### src/rtl/bin_acc_pkg.sv
// Shared types and helpers for the bin accumulator: dump FSM states, width
// helpers and a saturating adder that clamps to a run-time signed width.
package bin_acc_pkg;

  localparam int MAX_W = 64;

  typedef enum logic {IDLE, STREAM} dump_state_t;

  function automatic int cnt_w(input int n);
    return (n > 1) ? $clog2(n) : 1;
  endfunction

  // Operands arrive sign-extended to MAX_W; the result is clamped to w bits.
  function automatic logic signed [MAX_W-1:0] sat_add(
    input  logic signed [MAX_W-1:0] a,
    input  logic signed [MAX_W-1:0] b,
    input  int                      w,
    output logic                    sat
  );
    logic signed [MAX_W:0] s, one, hi, lo;
    one = {{MAX_W{1'b0}}, 1'b1};
    s   = {a[MAX_W-1], a} + {b[MAX_W-1], b};
    hi  = (one <<< (w - 1)) - one;
    lo  = -hi - one;
    sat = 1'b0;
    sat_add = s[MAX_W-1:0];
    if (s > hi) begin
      sat = 1'b1;
      sat_add = hi[MAX_W-1:0];
    end else if (s < lo) begin
      sat = 1'b1;
      sat_add = lo[MAX_W-1:0];
    end
  endfunction

endpackage

### src/rtl/bin_acc_dump.sv
// Shadow buffer and valid/ready readout: snapshots all sums when an
// integration completes while idle, then streams them out one bin per beat.
module bin_acc_dump
  import bin_acc_pkg::*;
#(
  parameter int BINS            = 4,
  parameter int SUM_W           = 48,
  parameter int LOG2_FRAMES_MAX = 8,
  localparam int BIN_W = cnt_w(BINS),
  localparam int K_W   = cnt_w(LOG2_FRAMES_MAX + 1)
) (
  input  logic                       clk,
  input  logic                       rst,
  input  logic                       done,
  input  logic [BINS-1:0][SUM_W-1:0] acc,
  input  logic [K_W-1:0]             k,
  input  logic                       avg,
  input  logic                       out_ready,
  output logic                       out_valid,
  output logic [SUM_W-1:0]           out_data,
  output logic [BIN_W-1:0]           out_bin,
  output logic                       out_last,
  output logic                       drop
);

  dump_state_t              state, state_nxt;
  logic [BINS-1:0][SUM_W-1:0] shadow;
  logic [K_W-1:0]           k_s;
  logic                     avg_s;
  logic                     snap, drop_nxt, bin_last;
  logic signed [SUM_W-1:0]  cur;

  assign bin_last = (out_bin == BIN_W'(BINS - 1));

  always_ff @(posedge clk) begin
    if (rst) state <= IDLE;
    else     state <= state_nxt;
  end

  // Completion is only taken from IDLE; the final-handshake cycle is still
  // STREAM, so a completion landing there is dropped too.
  always_comb begin
    state_nxt = state;
    snap      = 1'b0;
    drop_nxt  = 1'b0;
    case (state)
      IDLE: if (done) begin
        snap      = 1'b1;
        state_nxt = STREAM;
      end
      STREAM: begin
        drop_nxt = done;
        if (out_ready && bin_last) state_nxt = IDLE;
      end
      default: state_nxt = IDLE;
    endcase
  end

  always_ff @(posedge clk) begin
    if (rst) begin
      shadow  <= '0;
      k_s     <= '0;
      avg_s   <= 1'b0;
      out_bin <= '0;
      drop    <= 1'b0;
    end else begin
      drop <= drop_nxt;
      if (snap) begin
        shadow  <= acc;
        k_s     <= k;
        avg_s   <= avg;
        out_bin <= '0;
      end else if (state == STREAM && out_ready) begin
        out_bin <= bin_last ? '0 : out_bin + BIN_W'(1);
      end
    end
  end

  assign out_valid = (state == STREAM);
  assign out_last  = out_valid && bin_last;
  assign cur       = $signed(shadow[out_bin]);
  assign out_data  = avg_s ? (cur >>> k_s) : cur;

endmodule

### src/rtl/bin_accumulator_avg.sv
// Integrates BINS-bin frames over 2^k frames with saturation and framing
// checks, handing completed sums to the dump stage for readout.
module bin_accumulator_avg
  import bin_acc_pkg::*;
#(
  parameter int DATA_W          = 16,
  parameter int BINS            = 4,
  parameter int SUM_W           = 48,
  parameter int LOG2_FRAMES_MAX = 8,
  localparam int BIN_W = cnt_w(BINS),
  localparam int K_W   = cnt_w(LOG2_FRAMES_MAX + 1)
) (
  input  logic              clk,
  input  logic              reset,
  input  logic              in_valid,
  input  logic [DATA_W-1:0] in_data,
  input  logic              in_last,
  input  logic [K_W-1:0]    cfg_log2_frames,
  input  logic              cfg_avg,
  input  logic              clear,
  output logic              out_valid,
  input  logic              out_ready,
  output logic [SUM_W-1:0]  out_data,
  output logic [BIN_W-1:0]  out_bin,
  output logic              out_last,
  output logic              overflow,
  output logic              frame_err,
  output logic              drop
);

  localparam int F_W = LOG2_FRAMES_MAX + 1;

  if (SUM_W < DATA_W + 1) begin : g_sum_w_chk
    $error("SUM_W must be at least DATA_W+1");
  end
  if (SUM_W > MAX_W || BINS < 2) begin : g_range_chk
    $error("SUM_W above MAX_W or BINS below 2");
  end

  logic [BINS-1:0][SUM_W-1:0] acc;
  logic [BIN_W-1:0]           bcnt;
  logic [F_W-1:0]             fcnt, frame_tgt;
  logic [K_W-1:0]             k_q, k_in, k_cur;
  logic                       avg_q, done, rst;
  logic                       first, start, last_bin, err, sat;
  logic signed [MAX_W-1:0]    sum;
  logic [SUM_W-1:0]           next_val;

  assign rst      = reset | clear;
  assign last_bin = (bcnt == BIN_W'(BINS - 1));
  assign first    = (fcnt == '0);
  assign start    = first && (bcnt == '0);
  assign err      = (in_last != last_bin);
  assign k_in     = (cfg_log2_frames > K_W'(LOG2_FRAMES_MAX)) ? K_W'(LOG2_FRAMES_MAX)
                                                              : cfg_log2_frames;
  // The first beat already carries the new k so that k=0 completes in frame 0.
  assign k_cur     = start ? k_in : k_q;
  assign frame_tgt = F_W'(1) << k_cur;

  always_comb begin
    sum      = sat_add(MAX_W'($signed(acc[bcnt])), MAX_W'($signed(in_data)), SUM_W, sat);
    next_val = first ? SUM_W'($signed(in_data)) : sum[SUM_W-1:0];
  end

  always_ff @(posedge clk) begin
    if (rst) begin
      acc       <= '0;
      bcnt      <= '0;
      fcnt      <= '0;
      k_q       <= '0;
      avg_q     <= 1'b0;
      done      <= 1'b0;
      overflow  <= 1'b0;
      frame_err <= 1'b0;
    end else begin
      done      <= 1'b0;
      frame_err <= 1'b0;
      if (in_valid) begin
        if (err) begin
          frame_err <= 1'b1;
          bcnt      <= '0;
          fcnt      <= '0;
        end else begin
          acc[bcnt] <= next_val;
          if (!first && sat) overflow <= 1'b1;
          if (start) begin
            k_q   <= k_in;
            avg_q <= cfg_avg;
          end
          if (last_bin) begin
            bcnt <= '0;
            if (fcnt + F_W'(1) == frame_tgt) begin
              fcnt <= '0;
              done <= 1'b1;
            end else begin
              fcnt <= fcnt + F_W'(1);
            end
          end else begin
            bcnt <= bcnt + BIN_W'(1);
          end
        end
      end
    end
  end

  bin_acc_dump #(
    .BINS(BINS), .SUM_W(SUM_W), .LOG2_FRAMES_MAX(LOG2_FRAMES_MAX)
  ) u_dump (
    .clk(clk), .rst(rst), .done(done), .acc(acc), .k(k_q), .avg(avg_q),
    .out_ready(out_ready), .out_valid(out_valid), .out_data(out_data),
    .out_bin(out_bin), .out_last(out_last), .drop(drop)
  );

endmodule

### config.mk
export PLATFORM = asap7
export DESIGN_NAME = bin_accumulator_avg
export DESIGN_NICKNAME = d
export VERILOG_FILES = /design/src/rtl/bin_acc_pkg.sv /design/src/rtl/bin_acc_dump.sv /design/src/rtl/bin_accumulator_avg.sv
export SDC_FILE = /design/constraint.sdc
export NUM_CORES = 1
export LEC_CHECK = 0
export BUFFER_PORTS_ARGS = -buffer_cell BUFx2_ASAP7_75t_R
export CAP_MARGIN = 30
export CELL_PAD_IN_SITES_DETAIL_PLACEMENT = 1
export CELL_PAD_IN_SITES_GLOBAL_PLACEMENT = 2
export CORE_MARGIN = 0.75
export CORE_UTILIZATION = 45
export CORNER = BC
export CTS_CLUSTER_SIZE = 40
export DETAILED_ROUTE_END_ITERATION = 6
export PLACE_DENSITY = 0.93
export SETUP_SLACK_MARGIN = 50.0
export SYNTH_ARGS = -nofsm -noshare
export SYNTH_HDL_FRONTEND = slang
export SYNTH_SLANG_ARGS = --single-unit
### constraint.sdc
# times in ps, capacitances in fF
create_clock -name clk -period 1660 [get_ports clk]
set_input_delay 332 -clock clk [delete_from_list [all_inputs] [get_ports clk]]
set_output_delay 332 -clock clk [all_outputs]
set_load 1 [all_outputs]
[Word-level counts from Yosys, hierarchy flattened]
Index checks and enable logic that the tools add are counted.
Storage, ports and cells
  bits in registers: 412
  bits of input ports: 27
  output and inout bits: 55
  logic and storage cells: 86
Operators by class
  $add $sub $neg: 4
  $lt $le $gt $ge: 6
  eq/ne operators: 4
  shift-type cells: 2
  muxes and demuxes: 27
  bitwise gates (word level): 5
  reductions and logical operators: 18
Operators by type and width (count)
  48-bit 2-to-1 mux: 7
  48-bit binary-select mux with 2-bit select: 2
  192-bit bitwise mux: 1
  48-bit demux with 2-bit select: 1
  48-bit by 16-bit adder with 49-bit output: 1
  49-bit by 48-bit > comparator with 1-bit output, second input constant: 1
  49-bit by 48-bit < comparator with 1-bit output, second input constant: 1
  48-bit by 4-bit >>> shifter with 48-bit output: 1
  9-bit 2-to-1 mux: 3
  9-bit by 1-bit adder with 9-bit output, second input constant: 1
  9-bit equality test: 1
  9-bit logical NOT: 1
  1-bit by 4-bit << shifter with 9-bit output, first input constant: 1
  4-bit 2-to-1 mux: 2
  1-bit 2-to-1 mux: 7
  1-bit logical AND: 6
  2-bit by 3-bit < comparator with 1-bit output, second input constant: 2
  2-bit 2-to-1 mux: 3
  3-bit AND reduction: 2
  2-bit OR reduction: 3
  2-bit by 1-bit adder with 2-bit output, second input constant: 2
  2-bit equality test, second input constant: 2
  4-bit > comparator, second input constant: 1
  1-bit NOT: 4
  9 further kinds: 10

[Longest topological paths before layout]
Gate-level depths: netlist (run 1).
  depth after elaboration: 8
  gate-level depth with buffers: 22
  mapped depth without buffers: 19

[Cells and area by module]
A second synthesis (run 1) with hierarchy kept.
Second synthesis, totals
  cells, all modules: 3311
  area total of the unflattened synthesis: 407.657 um^2
Modules (own cells, without submodules)
  bin_accumulator_avg: times used 1, cells an instance 1920, area an instance 226.471 um^2, sequential area each 61.528 um^2
  bin_acc_dump: times used 1, cells an instance 1391, area an instance 181.186 um^2, sequential area each 58.612 um^2

[Worst setup path after synthesis (run 1)]
OpenSTA, ideal clock, no wires.
  path kind: input port to flip-flop
  start: input port in_data[0]
  end: register acc[139] (netlist name)
  setup time: 15.2 ps
  data arrival time: 776.7 ps
  required time: 1644.8 ps
  path slack: 868.1 ps
  stages: 19
  buffers on the path: 2
  cells stage by stage: AND2x2 -> OA211x2 -> AO21x1 -> BUFx3 -> MAJx2 -> OA211x2 -> OA211x2 -> OR3x2 -> AOI221x1 -> OA21x2 -> OA21x2 -> OA21x2 -> FAx1 -> NAND2x1 -> NAND2x1 -> BUFx2 -> AND3x1 -> AO21x1 -> AO31x2
On the way
  longest elaborated chain between the ends: 6
  elaborated cells on any way between the ends: 7
  classes of those cells: add/sub: 1; order compare: 2; mux: 4
Ends and longest elaborated chain
  from (decl): line bin_accumulator_avg.sv:16  | input logic [DATA_W-1:0] in_data,
  48-bit by 16-bit adder with 49-bit output (*): line bin_acc_pkg.sv:22  | s = {a[MAX_W-1], a} + {b[MAX_W-1], b};
  49-bit by 48-bit < comparator with 1-bit output: line bin_acc_pkg.sv:30  | end else if (s < lo) begin
  48-bit 2-to-1 mux: line bin_acc_pkg.sv:30
  48-bit 2-to-1 mux (*): line bin_acc_pkg.sv:27  | if (s > hi) begin
  48-bit 2-to-1 mux (*): line bin_accumulator_avg.sv:62  | next_val = first ? SUM_W'($signed(in_data)) : sum[SUM_W-1:0];
  192-bit bitwise mux (*): line bin_accumulator_avg.sv:84  | acc[bcnt] <= next_val;
  to (signal, indexed assignment): line bin_accumulator_avg.sv:84
  to (decl): line bin_accumulator_avg.sv:40  | logic [BINS-1:0][SUM_W-1:0] acc;
Mark *: on every way between the ends. The rest lies on a longest branch, timed or not.
A chain may end at the register's enable or synchronous reset.

[Final worst setup path (run 1)]
  start: input port in_data[0]
  end: register acc[16] (netlist name)
The elaborated chain is that of the path after synthesis.

==> metrics.md, run 1 <==
| Metric | Value |
|---|---|
| Count of maximum capacitance violations | 0 |
| Total number of cells along the worst setup path | 19 |
| Type of element capturing the critical path | register |
| Sequential element share of the synthesized area | 0.299 |
| Via Count | 31600 |
| Delay contributed by the slowest stage of the critical path | roughly 94 ps |
| Combinational family with the most area after synthesis | compound AO/OA/AOI/OAI gates |
| Sinks on the clock net | ~410 |
| Overall die area | ~980 µm² |
| Cell at the root of the clock tree | BUFx8 |
| Placer Congestion | ~0.63 |
| Hold Fails Final Rpt | 0 |
| CTS Hold Buffers Added | 0 |
| Floorplan row count | between 100 and 150 |
| Total power draw | between 700 and 800 µW |
| Total placed instance area | about 400 µm² |
| Total count of max-transition violations in the final report | 0 |
| Highest-delay cell along the critical path | NOR2x1 |
| Worst rel slew slack | 0.0143 |
| Clock insertion delay at the later pin of the skew report | 76 ps |
| Number of library cell types mapped by synthesis | 47 |
| Run status | completed |
| Seq cells post-synth | between 400 and 500 |
| Deepest clock path buffer count | 3 |
| Total number of nets in the final design | about 3300 |
| Gate count of the mapped netlist | about 3400 |
| Area growth from synthesis to final layout | 1.45% |
| FMAX | 1140 MHz |
| Mean number of vias per cell | 8.98 |
| Summed negative setup slack over all endpoints | 0 ps |
| Final design instance area without fill | 407 µm² |
| Static Leakage | 307 nW |
| Worst Path Class, Setup | input pin to register |
| Detailed router's first-iteration violation count | 965 |
| TritonCTS clock tree | done |
| Time the worst path needs with I/O delays and setup | about 880 ps |
| Overall routed net length | roughly 11000 µm |
| Dpl ws | 718 ps |
| CTS-repair resized insts | 0 |
| Number of setup violations in the final report | 0 |
| Number of inserted diodes | 0 |
| Number of port buffers | 81 |
| Category of cells accounting for the largest share of critical-path delay | compound AO/OA/AOI/OAI gates |
| Area share of xor/xnor cells in the synthesized design | 0.0334 |
| Hold-critical path depth | 1 |
| Via count of the first global-routing pass | 28500 |
| Total GRT Usage | 0.133 |
| Syn. warnings | 1 |
| Avg Cell Area, Syn | about 0.12 µm² |
| Worst Setup Slack, final | 781 ps |
| Vert. Die Dim | approximately 31 µm |
| Compound-Gate Fraction of Synth Area | 0.342 |
| Post-detailed-placement half-perimeter wirelength | about 7600 µm |
| Grt ovf | 0 |
| Worst Tran Pin Value | 315 ps |
| Cell Area, Synth | 401 µm² |
| Largest net degree at the start of global routing | roughly 110 |
| Post-Route Skew | roughly 11 ps |
| Highest fanout seen on the critical path | 22 |
| Hold WC Path Type | register to register |
| Non-filler instance count after layout | 3523 |
| DRT antenna net count | 0 |
| Final period utilization | 0.530 |
| Length in cells of the worst reg-to-reg path | 18 |
| Ports | 82 |
| Cell total after placement | approximately 3500 |
| Simple-gate share of the synthesized area | 0.233 |
| Buf+Inv Stages, Crit Path | 2 |
| Data arrival time of the worst path | 937 ps |
| Startpoint type of the worst setup path | input pin |
| Std-Cell Core Area | 885 µm² |
| Post-route DRC | 0 |
| Clock Pin Slew Worst Setup and Hold Paths | 13 ps |
| Worst VDD drop | 0.00102 V |
| Required time of the worst setup path | 1718 ps |
| Arithmetic-cell share of the synthesized area counting full adders, half adders and majority gates | 0.00396 |
| First-pass GRT wire length | roughly 17000 µm |
| Total iterations of the first detailed-routing run | 6 |
| Top flip-flop cell by instance count after synthesis | DFFHQNx1 |
| Detailed-route wire length per cell | 3.22 µm |
| Initial cell density of the core | 0.453 |
| Net count of the mapped netlist | 3405 |
| H-tree levels | 1 |
| Power per standard cell area | 1940 mW/mm² |
| Share of synthesized registers carrying an async set or reset | 0 |
| Cell-by-cell trace of the critical path | BUFx2 > AND2x2 > OA211x2 > AO21x1 > MAJx2 > OA211x2 > OA211x2 > OR3x2 > AOI221x1 > OA21x2 > OA21x2 > OA21x2 > FAx1 > NOR2x1 > NAND2x1 > NAND2x1 > INVx1 > OA21x2 > OA211x2 |
| Post-CTS repair timing setup buffer count | 0 |
| Proportion of layout cells with a drive suffix above 1 | 0.360 |
| Setup repair after global routing missed its margin | no |
| TritonCTS Buffers | 23 |
| DIE WIDTH | 31.4 µm |
[kinds of logic after synthesis]
logic type | count (synthesis)
flip-flops | 412
AO/OA/AOI/OAI | 1235
AND/OR/NAND/NOR | 1048
adder cells (fa/ha/maj) | 11
XOR/XNOR | 83
buffers and inverters | 587
[cells in the mapped netlist (46+ instances only)]
| master | count | share of area |
|---|---|---|
| AO21x1 | 387 | 0.084 |
| OR2x2 | 97 | 0.021 |
| AND3x1 | 46 | 0.010 |
| OA211x2 | 433 | 0.13 |
| NOR2x1 | 130 | 0.028 |
| OR3x1 | 132 | 0.029 |
| OA21x2 | 144 | 0.037 |
| AND2x2 | 193 | 0.042 |
| INVx1 | 295 | 0.032 |
| DFFHQNx1 | 412 | 0.30 |
| OAI21x1 | 80 | 0.023 |
| BUFx2 | 270 | 0.049 |
| XNOR2x2 | 59 | 0.024 |
| NAND2x1 | 371 | 0.081 |
[through the flow]
step	utilization	hold slack (ps)
3_5_place_dp	0.449	39.0
5_1_grt	0.460	40.1
2_1_floorplan	-	37.6
6_report	0.460	39.2
3_3_place_gp	0.448	38.5
4_1_cts	0.459	39.3
[cell type report]
type                       instances  area (µm²)
multi-input combinational       2377         246
inverter                         297        13.1
tap                              276        8.05
sequential                       412         120
clock inverter                     9        1.30
clock buffer                      33        8.24
timing repair buffer             119        10.2
fill                            5802         478
[metal layers]
layer  routed length (µm)  share of wire  vias up  track usage
M2                   4370           0.39    18000        0.323
M3                   5570           0.49     1987        0.278
M4                   1260           0.11      112       0.0267
M1                      -              -    11500            -
M7                      0              0        -            0
M6                      0              0        0            0
M5                    145          0.013        0       0.0134
[placed cells by master, fill, tap and decap left out, drive strengths merged]
master   instances
OA211          433
DFFHQN         412
AO21           389
NAND2          372
INV            304
AND2           193
BUF            152
OA21           144
OR3            134
NOR2           130
OR2             97
OAI21           80
XNOR2           63
AND3            46
AO32            43
AO221           35
AOI21           31
AND4            30
OR4             24
AO211           21
XOR2            20
AOI211          17
AND5             9
MAJ              9
AO22             8
AO31             8
OR5              7
OA22             7
OAI22            7
AOI22            6
NAND3            4
OA31             4
AOI221           2
NOR3             2
FA               2
CKINVDC          2
[final timing paths]
check	startpoint	end	slack, ps
worst max-delay path	in_data[0]	acc[16]$_SDFFE_PP0P_	781
worst min-delay path	fcnt[8]$_SDFFE_PP0P_	fcnt[8]$_SDFFE_PP0P_	39
worst max register to register	bcnt[0]$_SDFFE_PP0P_	acc[16]$_SDFFE_PP0P_	825
worst min register to register	fcnt[8]$_SDFFE_PP0P_	fcnt[8]$_SDFFE_PP0P_	39
[sequential cells by signal, indices dropped and copies added (netlist names)]
| name | flops |
|---|---|
| u_dump.out_valid | 1 |
| fcnt | 9 |
| k_q | 4 |
| u_dump.out_bin | 2 |
| acc | 192 |
| done | 1 |
| overflow | 1 |
| frame_err | 1 |
| u_dump.avg_s | 1 |
| avg_q | 1 |
| u_dump.drop | 1 |
| bcnt | 2 |
| u_dump.shadow | 192 |
| u_dump.k_s | 4 |
[where the power goes]
group	internal (mW)	switching [mW]	total (mW)
clock network	0.142	0.143	0.285
registers	0.376	0.00224	0.379
logic	0.0552	0.0694	0.125
total	0.574	0.214	0.788
[worst reg2reg max path, delay by kind of cell (launching register included)]
family | cells | stage delay [ps]
buffers and inverters | 3 | 92
AO/OA/AOI/OAI | 9 | 342
AND/OR/NAND/NOR | 5 | 252
flip-flops | 1 | 75
adder cells (fa/ha/maj) | 1 | 63
No activity file was read; power rests on OpenSTA's default activity.
==> inputs of run 2 (changes only) <==
- ABC_AREA: not set -> 1
- CORE_UTILIZATION: 45 -> 38
- PLACE_DENSITY: 0.93 -> 0.84
- clock period: 1660 -> 780 ps (I/O delays scaled with it)
==> run 2 against run 1 <==
  * Routed wire length is 4.2% lower
  * Clock skew is 1.3 ps lower
  * Largest cell class unchanged
  * Core utilization is 7.1 points lower
  * Largest power group unchanged
  * Power is 100% higher
==> metrics.md, run 2 <==
| Metric | Value |
|---|---|
| Length in cells of the worst reg-to-reg path | 22 (+4) |
| Summed negative setup slack over all endpoints | 0 ps (unchanged) |
| Required time of the worst setup path | 837 ps (-881 ps) |
| Launch point of the worst reg-to-reg path | bcnt[0]$_SDFFE_PP0P_ |
| Count of maximum capacitance violations | 0 (unchanged) |
| CTS Hold Buffers Added | 0 (unchanged) |
| Static Leakage | 271 nW (-11%) |
| Most common cell in the synthesized netlist | AO21x1 |
| Hold-critical path depth | 1 (unchanged) |
| Number of library cell types mapped by synthesis | 45 (-4.3%) |
| Detailed router's first-iteration violation count | 553 (-43%) |
| Hold Fails Final Rpt | 0 (unchanged) |
| Largest cells by area after synthesis | DFFHQNx1, AOI21x1, AO21x1, NOR2x1, OAI21x1 |
| Worst Tran Pin Value | 264 ps (-51.0 ps) |
| Total iterations of the first detailed-routing run | 4 (-2) |
| Clock insertion delay at the later pin of the skew report | 73 ps (-3 ps) |
| Most common cell after layout, fill and taps aside | AO21x1 |
| Number of setup violations in the final report | 0 (unchanged) |
| Highest fanout seen on the critical path | 46 (+110%) |
| Capture instance of the worst register-to-register path | acc[39]$_SDFFE_PP0P_ |
| Hold WC Path Type | register to register |
| Total count of max-transition violations in the final report | 0 (unchanged) |
| Share of the synthesized area in the top cell type | 0.290 (-0.00981) |
| TritonCTS Buffers | 20 (-13%) |
| Total power draw | 1.59 mW (+100%) |
| Largest net degree at the start of global routing | 118 (+8.3%) |
| Cell-by-cell trace of the critical path | INVx5 > BUFx3 > NOR2x1 > OAI21x1 > NAND2x1 > XOR2x2 > NOR2x1 > NAND2x1 > NOR2x1 > NAND2x1 > OAI21x1 > AOI21x1 > OA21x2 > FAx1 > NOR2x1 > BUFx3 > INVx1 > BUFx3 > OAI21x1 > OAI21x1 > NAND2x2 > AOI21x1 |
| Gate count of the mapped netlist | 3467 (+2.7%) |
| H-tree levels | 1 (unchanged) |
| Worst Hold Path EP | u_dump.shadow[87]$_SDFFE_PP0P_ |
| Startpoint type of the worst setup path | register |
| Fillers | 6708 (+16%) |
| Cell Area, Synth | 415 µm² (+3.4%) |
| Grt ovf | 0 (unchanged) |
| Sequential cell area in the final layout | 120 µm² (about the same) |
| Setup repair after global routing missed its margin | no |
| Run status | completed |
| DRT antenna net count | 0 (unchanged) |
| Post-Route Skew | 9.80 ps (-1.31 ps) |
| Total GRT Usage | 0.108 (-0.0252) |
| Deepest clock path buffer count | 3 (unchanged) |
| Vert. Die Dim | 34.5 µm (+10%) |
| Cell at the root of the clock tree | BUFx8 |
| Top flip-flop cell by instance count after synthesis | DFFHQNx1 |
| First-pass GRT wire length | 16100 µm (-3.5%) |
| Delay contributed by the slowest stage of the critical path | 64 ps (-30 ps) |
| Share of synthesized registers carrying an async set or reset | 0 (unchanged) |
| Floorplan row count | 122 (+11%) |
| Sequential element share of the synthesized area | 0.290 (-0.00981) |
| DIE WIDTH | 34.5 µm (+10%) |
| Total number of nets in the final design | 3395 (+4.2%) |
| Ports | 82 (unchanged) |
| Initial cell density of the core | 0.382 (-0.0715) |
| Category of cells accounting for the largest share of critical-path delay | buffers and inverters |
| Proportion of layout cells with a drive suffix above 1 | 0.171 (-0.189) |
| Worst rel slew slack | 0.174 (+0.159) |
| Time the worst path needs with I/O delays and setup | 689 ps |
| Number of inserted diodes | 0 (unchanged) |
| TritonCTS clock tree | done |
| Seq cells post-synth | 412 (unchanged) |
| Data arrival time of the worst path | 746 ps (-192 ps) |
| Wire length on M4 | 828 µm (-34%) |
| Reg-to-reg setup timing slack | 91 ps (-734 ps) |
| Number of port buffers | 81 (unchanged) |
| Final period utilization | 0.883 |
| Overall routed net length | 10900 µm (-4.2%) |
| Placer Congestion | 0.578 (-8.5%) |
| Power per standard cell area | 3760 mW/mm² (+94%) |
| Via count of the first global-routing pass | 26900 (-5.6%) |
| Worst hold start | u_dump.shadow[87]$_SDFFE_PP0P_ |
| Mean number of vias per cell | 8.09 (-10%) |
| Most frequent cells in the layout | AO21x1, AOI21x1, DFFHQNx1, INVx1, NOR2x1 |
| Via Count | 29800 (-5.8%) |
| Post-synth top cells | AO21x1, AOI21x1, DFFHQNx1, INVx1, NOR2x1 |
| Avg Cell Area, Syn | 0.120 µm² (+0.67%) |
| Type of element capturing the critical path | register |
| Buf+Inv Stages, Crit Path | 5 (+3) |
| Worst Path Class, Setup | register to register |
| M2 Routed Length | 4700 µm (+7.5%) |
| Worst VDD drop | 0.00213 V (+110%) |
| Routed length on M3 | 5250 µm (-5.8%) |
| Sinks on the clock net | 412 (unchanged) |
| Library cell with the largest summed area after synthesis | DFFHQNx1 |
| Biggest regs | acc (192), u_dump.shadow (192), fcnt (9) |
| Post-detailed-placement half-perimeter wirelength | 7820 µm (+2.3%) |
| Net count of the mapped netlist | 3496 (+2.7%) |
| Multi-input gate area in the final layout | 260 µm² (+5.5%) |
| Post-route DRC | 0 (unchanged) |
| Area growth from synthesis to final layout | 1.89% |
| Post-CTS repair timing setup buffer count | 0 (unchanged) |
| CTS-repair resized insts | 0 (unchanged) |
| Overall die area | 0.00119 mm² (+21%) |
| Syn. warnings | 1 (unchanged) |
| Highest-delay cell along the critical path | DFFHQNx2 |
| Detailed-route wire length per cell | 2.95 µm (-8.4%) |
| Clock Pin Slew Worst Setup and Hold Paths | 17 ps (+4 ps) |
| FMAX | roughly 1500 MHz |
| Std-Cell Core Area | 0.00109 mm² (+23%) |
[run 2: cell count changes in the layout (fill, tap and decap cells not counted), sizes merged, moves of 81 or more]
cell	before	now
OR2	97	16
AOI21	31	538
OR3	134	3
OAI21	80	207
OA211	433	8
NOR2	130	326
AO21	389	567
[run 2: cell families after synthesis]
group | after synthesis | share of synthesized area
buffers and inverters | 578 | 0.0849
AO/OA/AOI/OAI | 1562 | 0.406
XOR/XNOR | 88 | 0.0342
flip-flops | 412 | 0.290
AND/OR/NAND/NOR | 825 | 0.185
adder cells (fa/ha/maj) | 2 | 0.000984
[run 2: cell type report]
cell class,instances,share of cell area
clock buffers,35,0.0192
multi-input cells,2477,0.614
inverters,327,0.0344
well taps,306,0.0211
clock inverters,1,0.000172
repair buffers,128,0.0266
flip-flops and latches,412,0.284
[run 2: metrics by stage]
step	util	std cells	setup slack (ps)	area [µm²]	hold slack (ps)
global route	0.389	3686	69.3	423	36.2
CTS	0.389	3685	109	422	35.7
detailed placement	0.381	3649	100	414	35.5
finish	0.389	3686	91.1	423	35.4
global placement	0.380	3647	105	414	35.2
floorplan	-	3467	194	415	34.3
[run 2: how the worst max path moves through the flow]
stage / from / endpoint / depth (start not counted)
after floorplan: in_data[15] / acc[147]$_SDFFE_PP0P_ / 19
after global placement: in_data[15] / acc[183]$_SDFFE_PP0P_ / 21
after detailed placement: in_data[15] / acc[187]$_SDFFE_PP0P_ / 20
after CTS: bcnt[0]$_SDFFE_PP0P_ / acc[39]$_SDFFE_PP0P_ / 22
after global routing: bcnt[0]$_SDFFE_PP0P_ / acc[140]$_SDFFE_PP0P_ / 23
final: bcnt[0]$_SDFFE_PP0P_ / acc[39]$_SDFFE_PP0P_ / 22
[run 2: report_power, final]
part           switching, mW  internal [mW]
clock network          0.275          0.283
registers            0.00469          0.800
logic                  0.147         0.0806
total                  0.427           1.16
[run 2: per-layer routing]
layer	GRT usage	vias up	part of all wire
M1	-	11400	-
M2	0.274	17100	0.43
M3	0.219	1256	0.48
M4	0.0188	73	0.076
M5	0.00924	0	0.0094
M6	0	0	0
M7	0	-	0
